`src/rtl/pmem_loader.sv`:
```
// Boot-time program loader: assembles a little-endian byte stream into 32-bit words,
// writes them to program memory from address 0 and holds the CPU in reset until done.
// Optional trailing checksum byte enabled by defining LOADER_CHECKSUM_EN.
module pmem_loader #(
    parameter int PC_WIDTH = 12
) (
    input  logic                clk,
    input  logic                rst,
    input  logic                start,
    input  logic                in_valid,
    input  logic [7:0]          in_data,
    output logic                in_ready,
    output logic                pmem_w_en,
    output logic [PC_WIDTH-1:0] pmem_addr,
    output logic [31:0]         pmem_w_data,
    output logic                cpu_rst,
    output logic                busy,
    output logic                done,
    output logic                error
);
    localparam int WW = PC_WIDTH - 2;
    localparam logic [16:0] MAX_WORDS = 17'(1) << WW;

    typedef enum logic [2:0] {
        IDLE     = 3'd0,
        S_LEN_LO = 3'd1,
        S_LEN_HI = 3'd2,
        S_DATA   = 3'd3,
        S_WRITE  = 3'd4,
        DONE     = 3'd5,
        ERR      = 3'd6
`ifdef LOADER_CHECKSUM_EN
        ,S_CSUM  = 3'd7
`endif
    } state_t;

    state_t      state;
    logic [7:0]  len_lo;
    logic [15:0] len;
    // one extra bit so a full-capacity load can count past the last word
    logic [WW:0] word_idx;
    logic [1:0]  byte_idx;
    logic [31:0] word_buf;
`ifdef LOADER_CHECKSUM_EN
    logic [7:0]  sum;
`endif

    logic        take;
    logic [15:0] len_rx;
    logic [16:0] next_cnt;

    assign take     = in_valid && in_ready;
    assign len_rx   = {in_data, len_lo};
    assign next_cnt = 17'(word_idx) + 17'd1;

    always_ff @(posedge clk or posedge rst) begin
        if (rst) begin
            state    <= IDLE;
            len_lo   <= '0;
            len      <= '0;
            word_idx <= '0;
            byte_idx <= '0;
            word_buf <= '0;
`ifdef LOADER_CHECKSUM_EN
            sum      <= '0;
`endif
        end else begin
            case (state)
                IDLE, DONE, ERR: begin
                    if (start) begin
                        state    <= S_LEN_LO;
                        word_idx <= '0;
                        byte_idx <= '0;
`ifdef LOADER_CHECKSUM_EN
                        sum      <= '0;
`endif
                    end
                end
                S_LEN_LO: begin
                    if (take) begin
                        len_lo <= in_data;
                        state  <= S_LEN_HI;
                    end
                end
                S_LEN_HI: begin
                    if (take) begin
                        len <= len_rx;
                        if ({1'b0, len_rx} > MAX_WORDS)
                            state <= ERR;
                        else if (len_rx == 16'd0)
`ifdef LOADER_CHECKSUM_EN
                            state <= S_CSUM;
`else
                            state <= DONE;
`endif
                        else
                            state <= S_DATA;
                    end
                end
                S_DATA: begin
                    if (take) begin
                        word_buf[{byte_idx, 3'b000} +: 8] <= in_data;
                        byte_idx <= byte_idx + 2'd1;
`ifdef LOADER_CHECKSUM_EN
                        sum      <= sum + in_data;
`endif
                        if (byte_idx == 2'd3)
                            state <= S_WRITE;
                    end
                end
                S_WRITE: begin
                    word_idx <= word_idx + 1'b1;
                    if (next_cnt == {1'b0, len})
`ifdef LOADER_CHECKSUM_EN
                        state <= S_CSUM;
`else
                        state <= DONE;
`endif
                    else
                        state <= S_DATA;
                end
`ifdef LOADER_CHECKSUM_EN
                S_CSUM: begin
                    if (take)
                        state <= (in_data == sum) ? DONE : ERR;
                end
`endif
                default: state <= IDLE;
            endcase
        end
    end

    // every output is a pure decode of registered state
    always_comb begin
        in_ready = 1'b0;
        case (state)
            S_LEN_LO, S_LEN_HI, S_DATA: in_ready = 1'b1;
`ifdef LOADER_CHECKSUM_EN
            S_CSUM:                     in_ready = 1'b1;
`endif
            default:                    in_ready = 1'b0;
        endcase
    end

    assign pmem_w_en   = (state == S_WRITE);
    assign pmem_addr   = {word_idx[WW-1:0], 2'b00};
    assign pmem_w_data = word_buf;
    assign cpu_rst     = (state != DONE);
    assign done        = (state == DONE);
    assign error       = (state == ERR);
    assign busy        = !((state == IDLE) || (state == DONE) || (state == ERR));

endmodule

```
`config.mk`:
```
export PLATFORM = asap7
export DESIGN_NAME = pmem_loader
export DESIGN_NICKNAME = d
export VERILOG_FILES = /design/src/rtl/pmem_loader.sv
export SDC_FILE = /design/constraint.sdc
export NUM_CORES = 1
export LEC_CHECK = 0
export BUFFER_PORTS_ARGS = -buffer_cell BUFx2_ASAP7_75t_R
export CORE_MARGIN = 2
export CORE_UTILIZATION = 58
export CORNER = BC
export CTS_CLUSTER_DIAMETER = 20
export DETAILED_ROUTE_END_ITERATION = 7
export PLACE_DENSITY = 0.82
export SLEW_MARGIN = 20
export SYNTH_ARGS = -nofsm -noshare
export SYNTH_HDL_FRONTEND = slang
export SYNTH_SLANG_ARGS = --single-unit
export TNS_END_PERCENT = 10
```
`constraint.sdc`:
```
# times in ps, capacitances in fF
create_clock -name clk -period 320 [get_ports clk]
set_clock_uncertainty 5 [all_clocks]
set_input_delay 32 -clock clk [delete_from_list [all_inputs] [get_ports clk]]
set_output_delay 32 -clock clk [all_outputs]
set_load 2 [all_outputs]
```
==> metrics, run 1 <==
Tightest Pin Transition 177 ps; Die Y 14.0 µm; DRT Pass-1 Iters 4; DP HPWL 836 µm; Comb power frac 46.2%; Leak 0.0340 µW; final hold violation count 0; Reg2Reg Depth 6; M3 WL 575 µm; post-DR wirelength/cell 1.91 µm; Seq/Total Area, Yosys 47.2%; DRC violations left 0; Top Family by Delay on Critical Path buffers and inverters; part of the power in the clock network 14.3%; Via-to-Cell Ratio 6.60; most frequent cells in the layout 75 x BUFx2, 72 x DFFASRHQNx1, 72 x TIEHIx1; post-route ant nets 0; Hold EP byte_idx[0]; largest net degree at the start of global routing 73; M2 WL 407 µm; layout cell share with drive strength beyond 1 34.8%; hold crit path type input pin to register; die width 14.0 µm; P per Cell Area 24100 mW/mm²; most common cell after layout, fill and taps aside BUFx2; synthesized area 57.8 µm²; period utilization 94.5%; GP Congestion 0.562; Max Cap Viol 0; critical path peak fanout 15; CP startpoint kind register; reg-to-reg slack, setup 59 ps; max-slew violation count 0; net switching power 590 µW; worst endpoint required time 283 ps; status completed; CTS Buf Count 9; worst skew pair latency 47 ps; effective utilization at floorplan 60.2%; Internal Power 1010 µW; DR vias 3957; clock slew at reported path FFs 28 ps; vias in the first global route 3670; Diodes inserted 0; CTS sink cnt 72; cell count after synthesis 407; worst rel slew slack 44.8%; Distinct cells, synth 37; final setup margin 17.7 ps; H-tree levels 3; kind of critical path register to output pin; reg-to-reg critical path endpoint state[2]; Switching Fraction 36.8%; Core Region 96.1 µm²; CTS tree built; CP max stage delay 83 ps; post-route minimum period 302 ps; setup TNS 0 ps; CP arrival 265 ps; CP cell instances INVx1, OR3x1, INVx1, BUFx3, BUFx2; Setup Buffers After CTS 0; critical path endpoint category output pin; mean cell area of the mapped netlist 0.142 µm²; reg2reg start word_idx[2]; die area 196 µm²; Clock Tree Buf Depth 2; port bufs 59; Seq pwr share 39.4%; max frequency 3310 MHz; RSZ-0062 raised after global routing false; routed wl M4 133 µm; global-route usage over all layers 7.18%; first-pass GRT wire length 1.85 mm; CP max stage cell DFFASRHQNx1; initial DRC count 76; final WL 1.14 mm; uppermost routed layer M5; Max VDD drop 9230 µV; cts repair resizes 0; Clock Tree Root BUFx2; P&R area growth vs syn 15.2%; Buf/Inv on CP 4; CP dominant cell by count INVx1; Setup WS pre-CTS 65.5 ps; final setup fails 0; synth warn 1; worst hold stages 3; IO Count 62; num rows 36; #FFs+latches synth 72; number of nets in the layout 535; grt total ovfl 0; Worst Hold Launch in_valid
-- power by group through the flow --
stage	combinational, µW	clock, µW	sequential (µW)
4_1_cts	743	232	632
2_1_floorplan	672	0	597
3_3_place_gp	731	0	639
6_report	741	230	632
3_5_place_dp	740	0	642
5_1_grt	778	243	641
-- what timing repair did --
action                                 CTS  global route
hold buffers                             0             7
endpoints found under the hold margin    0            18
setup endpoints to repair                0             0
-- worst reg2reg max path: stages, from the launching register on --
cell and delay, ps:
DFFASRHQNx1 63, OR5x1 59, OR3x2 37, XNOR2x2 22
AND5x1 28, AND3x1 19, AO221x2 16
-- sequential cells by signal, indices dropped and copies added (netlist names) --
register and count:
byte_idx 2, word_idx 11, state 3, pmem_w_data 32
len_lo 8, len 16
-- routing by layer --
| metal | track usage, % | up-vias |
|---|---|---|
| M7 | 0 | - |
| M6 | 0 | 0 |
| M5 | 2.01 | 0 |
| M4 | 2.77 | 45 |
| M3 | 14.5 | 267 |
| M2 | 15.8 | 2175 |
| M1 | - | 1470 |
-- final cells by class --
cell class                 instances  area (µm²)
timing repair buffer              68        4.99
clock inverter                     3       0.262
tap                               72        2.10
multi-input combinational        235        24.6
tie                               74        3.24
clock buffer                      13        1.41
inverter                          63        2.77
fill                             534        29.4
sequential                        72        27.3
-- worst max-delay path by stage --
| stage | from | endpoint | slack, ps | depth (start not counted) |
|---|---|---|---|---|
| floorplan | word_idx[2] | state[2] | 86 | 8 |
| detailed placement | word_idx[2] | state[2] | 66 | 6 |
| global route | state[0] | pmem_w_en | 10 | 5 |
| global placement | word_idx[2] | state[2] | 69 | 6 |
| finish | state[0] | pmem_w_en | 18 | 5 |
| CTS | state[0] | pmem_w_en | 20 | 5 |
-- Yosys cell counts, drive strengths merged --
master | number | area [µm²]
DFFASRHQN | 72 | 27.3
INV | 63 | 2.76
OA21 | 53 | 5.41
NAND2 | 43 | 3.76
BUF | 35 | 3.13
AO21 | 29 | 2.54
XNOR2 | 18 | 2.92
OR3 | 16 | 1.55
AND2 | 10 | 0.875
AND3 | 10 | 0.875
AOI21 | 10 | 1.17
OAI21 | 7 | 0.816
AND4 | 5 | 0.510
OR2 | 5 | 0.437
OR4 | 5 | 0.554
AO32 | 4 | 0.467
OA211 | 4 | 0.467
NOR2 | 3 | 0.262
OAI22 | 2 | 0.292
OR5 | 2 | 0.233
XOR2 | 2 | 0.321
AND5 | 1 | 0.117
AO221 | 1 | 0.160
AOI211 | 1 | 0.175
AOI221 | 1 | 0.204
AOI22 | 1 | 0.146
NAND3 | 1 | 0.160
OA22 | 1 | 0.146
TIEHI | 1 | 0.0437
TIELO | 1 | 0.0437
-- kinds of logic after synthesis --
| logic type | synth area share [%] |
|---|---|
| AO/OA/AOI/OAI | 20.7 |
| AND/OR/NAND/NOR | 16.1 |
| buffers and inverters | 10.2 |
| flip-flops | 47.2 |
| XOR/XNOR | 5.60 |
| other | 0.151 |
-- stage by stage --
| stage | instance area, µm² | cells | utilization (%) | power (µW) | hold slack [ps] |
|---|---|---|---|---|---|
| final | 66.6 | 600 | 69.4 | 1600 | 2.90 |
| after global routing | 66.6 | 600 | 69.4 | 1660 | 0.693 |
| after CTS | 66.1 | 593 | 68.8 | 1610 | 0.153 |
| after detailed placement | 64.4 | 577 | 67.1 | 1380 | 38.9 |
| after global placement | 64.4 | 577 | 67.1 | 1370 | 38.2 |
| after floorplan | 61.0 | 479 | - | 1270 | 31.9 |
Note: power is estimated with default switching activity, not from simulation.
==> inputs of run 2 (changes only) <==
--- a/config.mk
+++ b/config.mk
@@ -5,13 +5,14 @@
 export SDC_FILE = /design/constraint.sdc
 export NUM_CORES = 1
 export LEC_CHECK = 0
+export ABC_AREA = 1
 export BUFFER_PORTS_ARGS = -buffer_cell BUFx2_ASAP7_75t_R
 export CORE_MARGIN = 2
-export CORE_UTILIZATION = 58
+export CORE_UTILIZATION = 63
 export CORNER = BC
 export CTS_CLUSTER_DIAMETER = 20
 export DETAILED_ROUTE_END_ITERATION = 7
-export PLACE_DENSITY = 0.82
+export PLACE_DENSITY = 0.87
 export SLEW_MARGIN = 20
 export SYNTH_ARGS = -nofsm -noshare
 export SYNTH_HDL_FRONTEND = slang
==> constraint.sdc (replaced) <==
# times in ps, capacitances in fF
create_clock -name clk -period 350 [get_ports clk]
set_clock_uncertainty 5 [all_clocks]
set_input_delay 35 -clock clk [delete_from_list [all_inputs] [get_ports clk]]
set_output_delay 35 -clock clk [all_outputs]
set_load 2 [all_outputs]
==> run 2 against run 1 <==
  * Cell area is 2.6% higher
  * Sequential share of layout area is 1.0 points lower
  * Largest power group unchanged
  * Critical endpoint unchanged
  * Sequential power is 7.8% lower
==> metrics, run 2 <==
status completed (unchanged); top-count cell post-synth INVx1 (was DFFASRHQNx1); IO Count 62 (unchanged); CP max stage cell DFFASRHQNx1 (unchanged); H-tree levels 3 (unchanged); Total Power 1470 µW (was 1600 µW); post-route ant nets 0 (unchanged); cell count after synthesis 433 (was 407); first-pass GRT wire length 1.88 mm (was 1.85 mm); synthesized area 59.0 µm² (was 57.8 µm²); port bufs 59 (unchanged); most common cell after layout, fill and taps aside INVx1 (was BUFx2); cts repair resizes 0 (unchanged); synth warn 1 (unchanged); CTS Buf Count 9 (unchanged); most frequent cells in the layout 76 x INVx1, 72 x DFFASRHQNx1, 72 x TIEHIx1 (was 75 x BUFx2, 72 x DFFASRHQNx1, 72 x TIEHIx1); P per Cell Area 21400 mW/mm² (was 24100 mW/mm²); num rows 35 (was 36); period utilization 77.8%; DRT Pass-1 Iters 4 (unchanged); Setup WS pre-CTS 92.8 ps (was 65.5 ps); worst skew pair latency 47 ps (about the same); RSZ-0062 raised after global routing false (unchanged); layout cell share with drive strength beyond 1 21.3% (was 34.8%); CP cell instances INVx1, AND3x1, BUFx2 (was INVx1, OR3x1, INVx1, BUFx3, BUFx2); effective utilization at floorplan 64.9% (was 60.2%); Tightest Pin Transition 144 ps (was 177 ps); Yosys top cell area share 46.3% (was 47.2%); initial DRC count 168 (was 76); vias in the first global route 3812 (was 3670); final WL 1.17 mm (was 1.14 mm); hold crit path type input pin to register (unchanged); Synth area leader DFFASRHQNx1 (unchanged); Core Region 90.8 µm² (was 96.1 µm²); Diodes inserted 0 (unchanged); critical path endpoint category output pin (unchanged); post-DR wirelength/cell 1.88 µm (was 1.91 µm); P&R area growth vs syn 15.9% (was 15.2%); ys async rst share 100% (unchanged); CTS tree built (unchanged); max frequency 3670 MHz; Max VDD drop 5360 µV (was 9230 µV); GP Congestion 0.569 (was 0.562); Seq/Total Area, Yosys 46.3% (was 47.2%); CP arrival 232 ps (was 265 ps); worst rel slew slack 55.0% (was 44.8%); Max Cap Viol 0 (unchanged); DRC violations left 0 (unchanged); die area 187 µm² (was 196 µm²); Clock Tree Root BUFx2 (unchanged); Top FF cell, synth DFFASRHQNx1 (unchanged); Die Y 13.7 µm (was 14.0 µm); Non-Filler Instances 623 (was 600); final setup fails 0 (unchanged); max FFs per register 32 (unchanged); number of nets in the layout 561 (was 535); max-slew violation count 0 (unchanged); Clock Tree Buf Depth 2 (unchanged); grt total ovfl 0 (unchanged); DP HPWL 880 µm (was 836 µm); reg-to-reg slack, setup 83 ps (was 59 ps); global-route usage over all layers 7.80% (was 7.18%); Leak 0.0316 µW (was 0.0340 µW); CP max stage delay 58 ps (was 83 ps); Post-synth top cells 77 x INVx1, 72 x DFFASRHQNx1, 51 x AO21x1, 35 x AND3x1, 34 x NAND2x1 (was 72 x DFFASRHQNx1, 63 x INVx1, 53 x OA21x2, 43 x NAND2x1, 29 x AO21x1); placed insts 604 (was 577); Distinct cells, synth 31 (was 37); DR vias 4111 (was 3957); post-route minimum period 272 ps; CTS sink cnt 72 (unchanged); CP startpoint kind register (unchanged); mean cell area of the mapped netlist 0.136 µm² (was 0.142 µm²); worst endpoint required time 310 ps (was 283 ps); critical path peak fanout 13 (was 15); kind of critical path register to output pin (unchanged); Via-to-Cell Ratio 6.60 (about the same); clock slew at reported path FFs 24 ps (was 28 ps); largest net degree at the start of global routing 73 (unchanged); setup TNS 0 ps (unchanged); synth top area cells DFFASRHQNx1 46%, AO21x1 7.6%, INVx1 5.7% (was DFFASRHQNx1 47%, OA21x2 9.4%, NAND2x1 6.5%); #FFs+latches synth 72 (unchanged); final hold violation count 0 (unchanged); final setup margin 77.7 ps (was 17.7 ps); die width 13.7 µm (was 14.0 µm)
-- run 2: cell types whose count changed after synthesis, moves of 14 or more --
cell	delta
INVx1	+14
NOR2x1	+30
XNOR2x2	-15
AND3x1	+25
OA21x2	-36
AO21x1	+22
-- run 2: stage by stage --
step                instance area [µm²]  hold slack [ps]  utilization (%)
global placement                   65.9             36.8             72.6
global route                       68.4             1.11             75.3
finish                             68.4             3.55             75.3
CTS                                67.6             2.56             74.4
floorplan                          62.1             32.9                -
detailed placement                 65.9             37.1             72.6
-- run 2: area by class of cell --
class                   instances  area (µm²)
clock buffers                  14        1.55
clock inverters                 1      0.0875
fillers                       442        22.5
inverters                      80        3.57
multi-input cells             248        25.4
flip-flops and latches         72        27.3
well taps                      70        2.04
tie cells                      74        3.24
repair buffers                 64        5.18
-- run 2: kinds of logic (layout without fill, tap and decap cells) --
| kind of cell | Yosys count | after routing | share of synthesized area, % |
|---|---|---|---|
| flops | 72 | 72 | 46.3 |
| xor+xnor | 7 | 7 | 1.90 |
| other cells | 2 | 74 | 0.148 |
| buf+inv | 111 | 159 | 10.5 |
| simple gates | 132 | 132 | 22.4 |
| compound gates | 109 | 109 | 18.8 |
-- run 2: power by group --
group | switching [µW] | internal, µW | leakage, µW
registers | 117 | 467 | 0.00811
logic | 362 | 311 | 0.0222
clock network | 106 | 104 | 0.00126
total | 584 | 881 | 0.0316
-- run 2: layer usage --
layer | vias up | wire, µm | GRT usage (%)
M4 | 43 | 162 | 3.12
M2 | 2191 | 400 | 17.2
M5 | 2 | 41 | 2.34
M3 | 335 | 567 | 15.6
M6 | 2 | 0 | 0
M7 | - | 0 | 0
M1 | 1538 | - | -
-- run 2: critical path, delay by kind of cell, from the launching register on --
kind | cells | cell delay (ps)
buf+inv | 2 | 71
flops | 1 | 58
simple gates | 1 | 53
-- run 2: final timing paths --
| check | from | end | cells past startpoint |
|---|---|---|---|
| min | in_data[0] | pmem_w_data[8] | 2 |
| max | state[2] | pmem_w_en | 3 |
| max reg2reg | state[1] | len[5] | 5 |
| min in group asynchronous | rst | pmem_w_data[23] | 4 |
| min reg2reg | len_lo[0] | len[0] | 1 |
| max in group asynchronous | rst | word_idx[5] | 6 |
-- run 2: repair_timing --
item                                    CTS  global route
setup buffers                             0             0
endpoints found under the setup margin    0             0
hold buffers                              0             2
endpoints found under the hold margin     0            11
==> inputs of run 3 (changes only) <==
--- a/config.mk
+++ b/config.mk
@@ -8,11 +8,11 @@
 export ABC_AREA = 1
 export BUFFER_PORTS_ARGS = -buffer_cell BUFx2_ASAP7_75t_R
 export CORE_MARGIN = 2
-export CORE_UTILIZATION = 63
+export CORE_UTILIZATION = 58
 export CORNER = BC
 export CTS_CLUSTER_DIAMETER = 20
 export DETAILED_ROUTE_END_ITERATION = 7
-export PLACE_DENSITY = 0.87
+export PLACE_DENSITY = 0.82
 export SLEW_MARGIN = 20
 export SYNTH_ARGS = -nofsm -noshare
 export SYNTH_HDL_FRONTEND = slang
==> constraint.sdc (replaced) <==
# times in ps, capacitances in fF
create_clock -name clk -period 260 [get_ports clk]
set_clock_uncertainty 5 [all_clocks]
set_input_delay 26 -clock clk [delete_from_list [all_inputs] [get_ports clk]]
set_output_delay 26 -clock clk [all_outputs]
set_load 2 [all_outputs]
==> run 3 against run 2 <==
  * Flip-flop and latch count is the same
  * Non-clock buffer count grew 16
  * Sequential power grew 33%
  * Clock power grew 36%
  * Global-route usage shrank 0.28 points
  * Via count grew 0.58%
  * Largest cell class unchanged
  * Largest power group unchanged
==> metrics, run 3 (synthesis gave the netlist of run 2 again) <==
status completed (unchanged); Seq pwr share 39.0% (was 39.8%); max-slew violation count 0 (unchanged); CTS tree built (unchanged); clock slew at reported path FFs 28 ps (was 24 ps); max FFs per register 32 (unchanged); Switching Fraction 40.1% (was 39.8%); Comb power frac 46.6% (was 45.9%); critical path endpoint category output pin (unchanged); CTS Buf Count 9 (unchanged); layout cell share with drive strength beyond 1 23.7% (was 21.3%); number of nets in the layout 577 (was 561); effective utilization at floorplan 60.7% (was 64.9%); die width 14.1 µm (was 13.7 µm); Leak 0.0322 µW (was 0.0316 µW); worst endpoint required time 229 ps (was 310 ps); initial DRC count 149 (was 168); Setup Buffers After CTS 0 (unchanged); net switching power 798 µW (was 584 µW); Max Cap Viol 0 (unchanged); DR vias 4135 (was 4111); P&R area growth vs syn 17.4% (was 15.9%); final hold slack 4.60 ps (was 3.55 ps); first-pass GRT wire length 1.94 mm (was 1.88 mm); GP Congestion 0.558 (was 0.569); post-route minimum period 250 ps; worst rel slew slack 58.6% (was 55.0%); Clock Tree Buf Depth 2 (unchanged); die area 198 µm² (was 187 µm²); post-route ant nets 0 (unchanged); period utilization 96.0%; Via-to-Cell Ratio 6.45 (was 6.60); # fillers 568 (was 442); DRT Pass-1 Iters 4 (unchanged); port bufs 59 (unchanged); Die Y 14.1 µm (was 13.7 µm); most common cell after layout, fill and taps aside BUFx2 (was INVx1); post-DR wirelength/cell 1.86 µm (was 1.88 µm); num rows 36 (was 35); final hold violation count 0 (unchanged); largest net degree at the start of global routing 40 (was 73); DP HPWL 909 µm (was 880 µm); CP startpoint kind register (unchanged); critical path peak fanout 9 (was 13); hold crit path type input pin to register (unchanged); RSZ-0062 raised after global routing false (unchanged); Tightest Pin Transition 132 ps (was 144 ps); part of the power in the clock network 14.3% (about the same); grt total ovfl 0 (unchanged); final WL 1.19 mm (was 1.17 mm); final setup fails 0 (unchanged); DRC violations left 0 (unchanged); Diodes inserted 0 (unchanged); Core Region 97.1 µm² (was 90.8 µm²); CTS sink cnt 72 (unchanged); IO Count 62 (unchanged); Internal Power 1190 µW (was 881 µW); H-tree levels 3 (unchanged); P per Cell Area 28800 mW/mm² (was 21400 mW/mm²); most frequent cells in the layout 78 x BUFx2, 75 x INVx1, 72 x DFFASRHQNx1, 72 x TIEHIx1, 51 x AO21x1 (was 76 x INVx1, 72 x DFFASRHQNx1, 72 x TIEHIx1); Max VDD drop 9830 µV (was 5360 µV); global-route usage over all layers 7.52% (was 7.80%); worst skew pair latency 47 ps (about the same); max frequency 4010 MHz; Clock Tree Root BUFx2 (unchanged); setup TNS 0 ps (unchanged); vias in the first global route 3932 (was 3812); CP arrival 219 ps (was 232 ps); kind of critical path register to output pin (unchanged)
==> run 3: cell count changes in the layout (fill, tap and decap cells not counted), moves of 2 or more <==
cell     change
BUFx3       +10
BUFx16f      -2
BUFx2        +7
BUFx8        -2
==> run 3: power groups by stage <==
stage	Clock [µW]	Sequential, µW	Combinational (µW)
CTS	286	776	935
finish	285	777	929
detailed placement	0	788	929
global placement	0	783	918
global route	298	789	982
floorplan	0	745	791
==> run 3: worst max-delay path, stage by stage, from the launching register on <==
cell         delay (ps)
DFFASRHQNx1          61
INVx2                22
BUFx3                22
AND3x1               23
BUFx3                21
BUFx2                19
==> run 3: metal layers <==
metal,vias to the layer above,global-route usage [%],wire length [µm]
M1,1570,-,-
M2,2232,16.2,396
M3,289,15.6,604
M4,44,3.04,153
M5,0,1.87,37
M6,0,0,0
M7,-,0,0
==> run 3: final cells by class <==
type,count,area [µm²],share of cell area [%]
Timing Repair Buffer,80,5.99,8.65
Multi-Input combinational cell,248,25.4,36.7
Tie cell,74,3.24,4.67
Sequential cell,72,27.3,39.4
Clock buffer,12,1.36,1.96
Tap cell,72,2.10,3.03
Clock inverter,3,0.262,0.379
Inverter,80,3.59,5.18
==> run 3: final timing paths <==
check	startpoint	end	slack (ps)	cells past startpoint
max reg2reg	word_idx[2]	state[1]	25	8
min reg2reg	len_lo[1]	len[1]	33	1
min	in_data[1]	pmem_w_data[9]	5	3
max in group asynchronous	rst	len_lo[1]	159	4
max	state[2]	pmem_w_en	10	5
min in group asynchronous	rst	pmem_w_data[18]	6	3
==> run 3: what timing repair did <==
item | 4_1_cts | 5_1_grt
hold endpoints to repair | 27 | 2
setup endpoints to repair | 0 | 1
resized for setup | 0 | 1
hold buffers | 9 | 1
==> run 3: through the flow <==
| step | instance area, µm² | worst slack, ps | utilization, % | power [µW] | instances |
|---|---|---|---|---|---|
| finish | 69.2 | 10.3 | 71.3 | 1990 | 641 |
| global placement | 66.9 | 30.5 | 68.9 | 1700 | 616 |
| CTS | 69.2 | 1.12 | 71.2 | 2000 | 640 |
| floorplan | 62.1 | 38.5 | - | 1540 | 505 |
| global route | 69.2 | 2.57 | 71.3 | 2070 | 641 |
| detailed placement | 66.9 | 28.2 | 68.9 | 1720 | 616 |
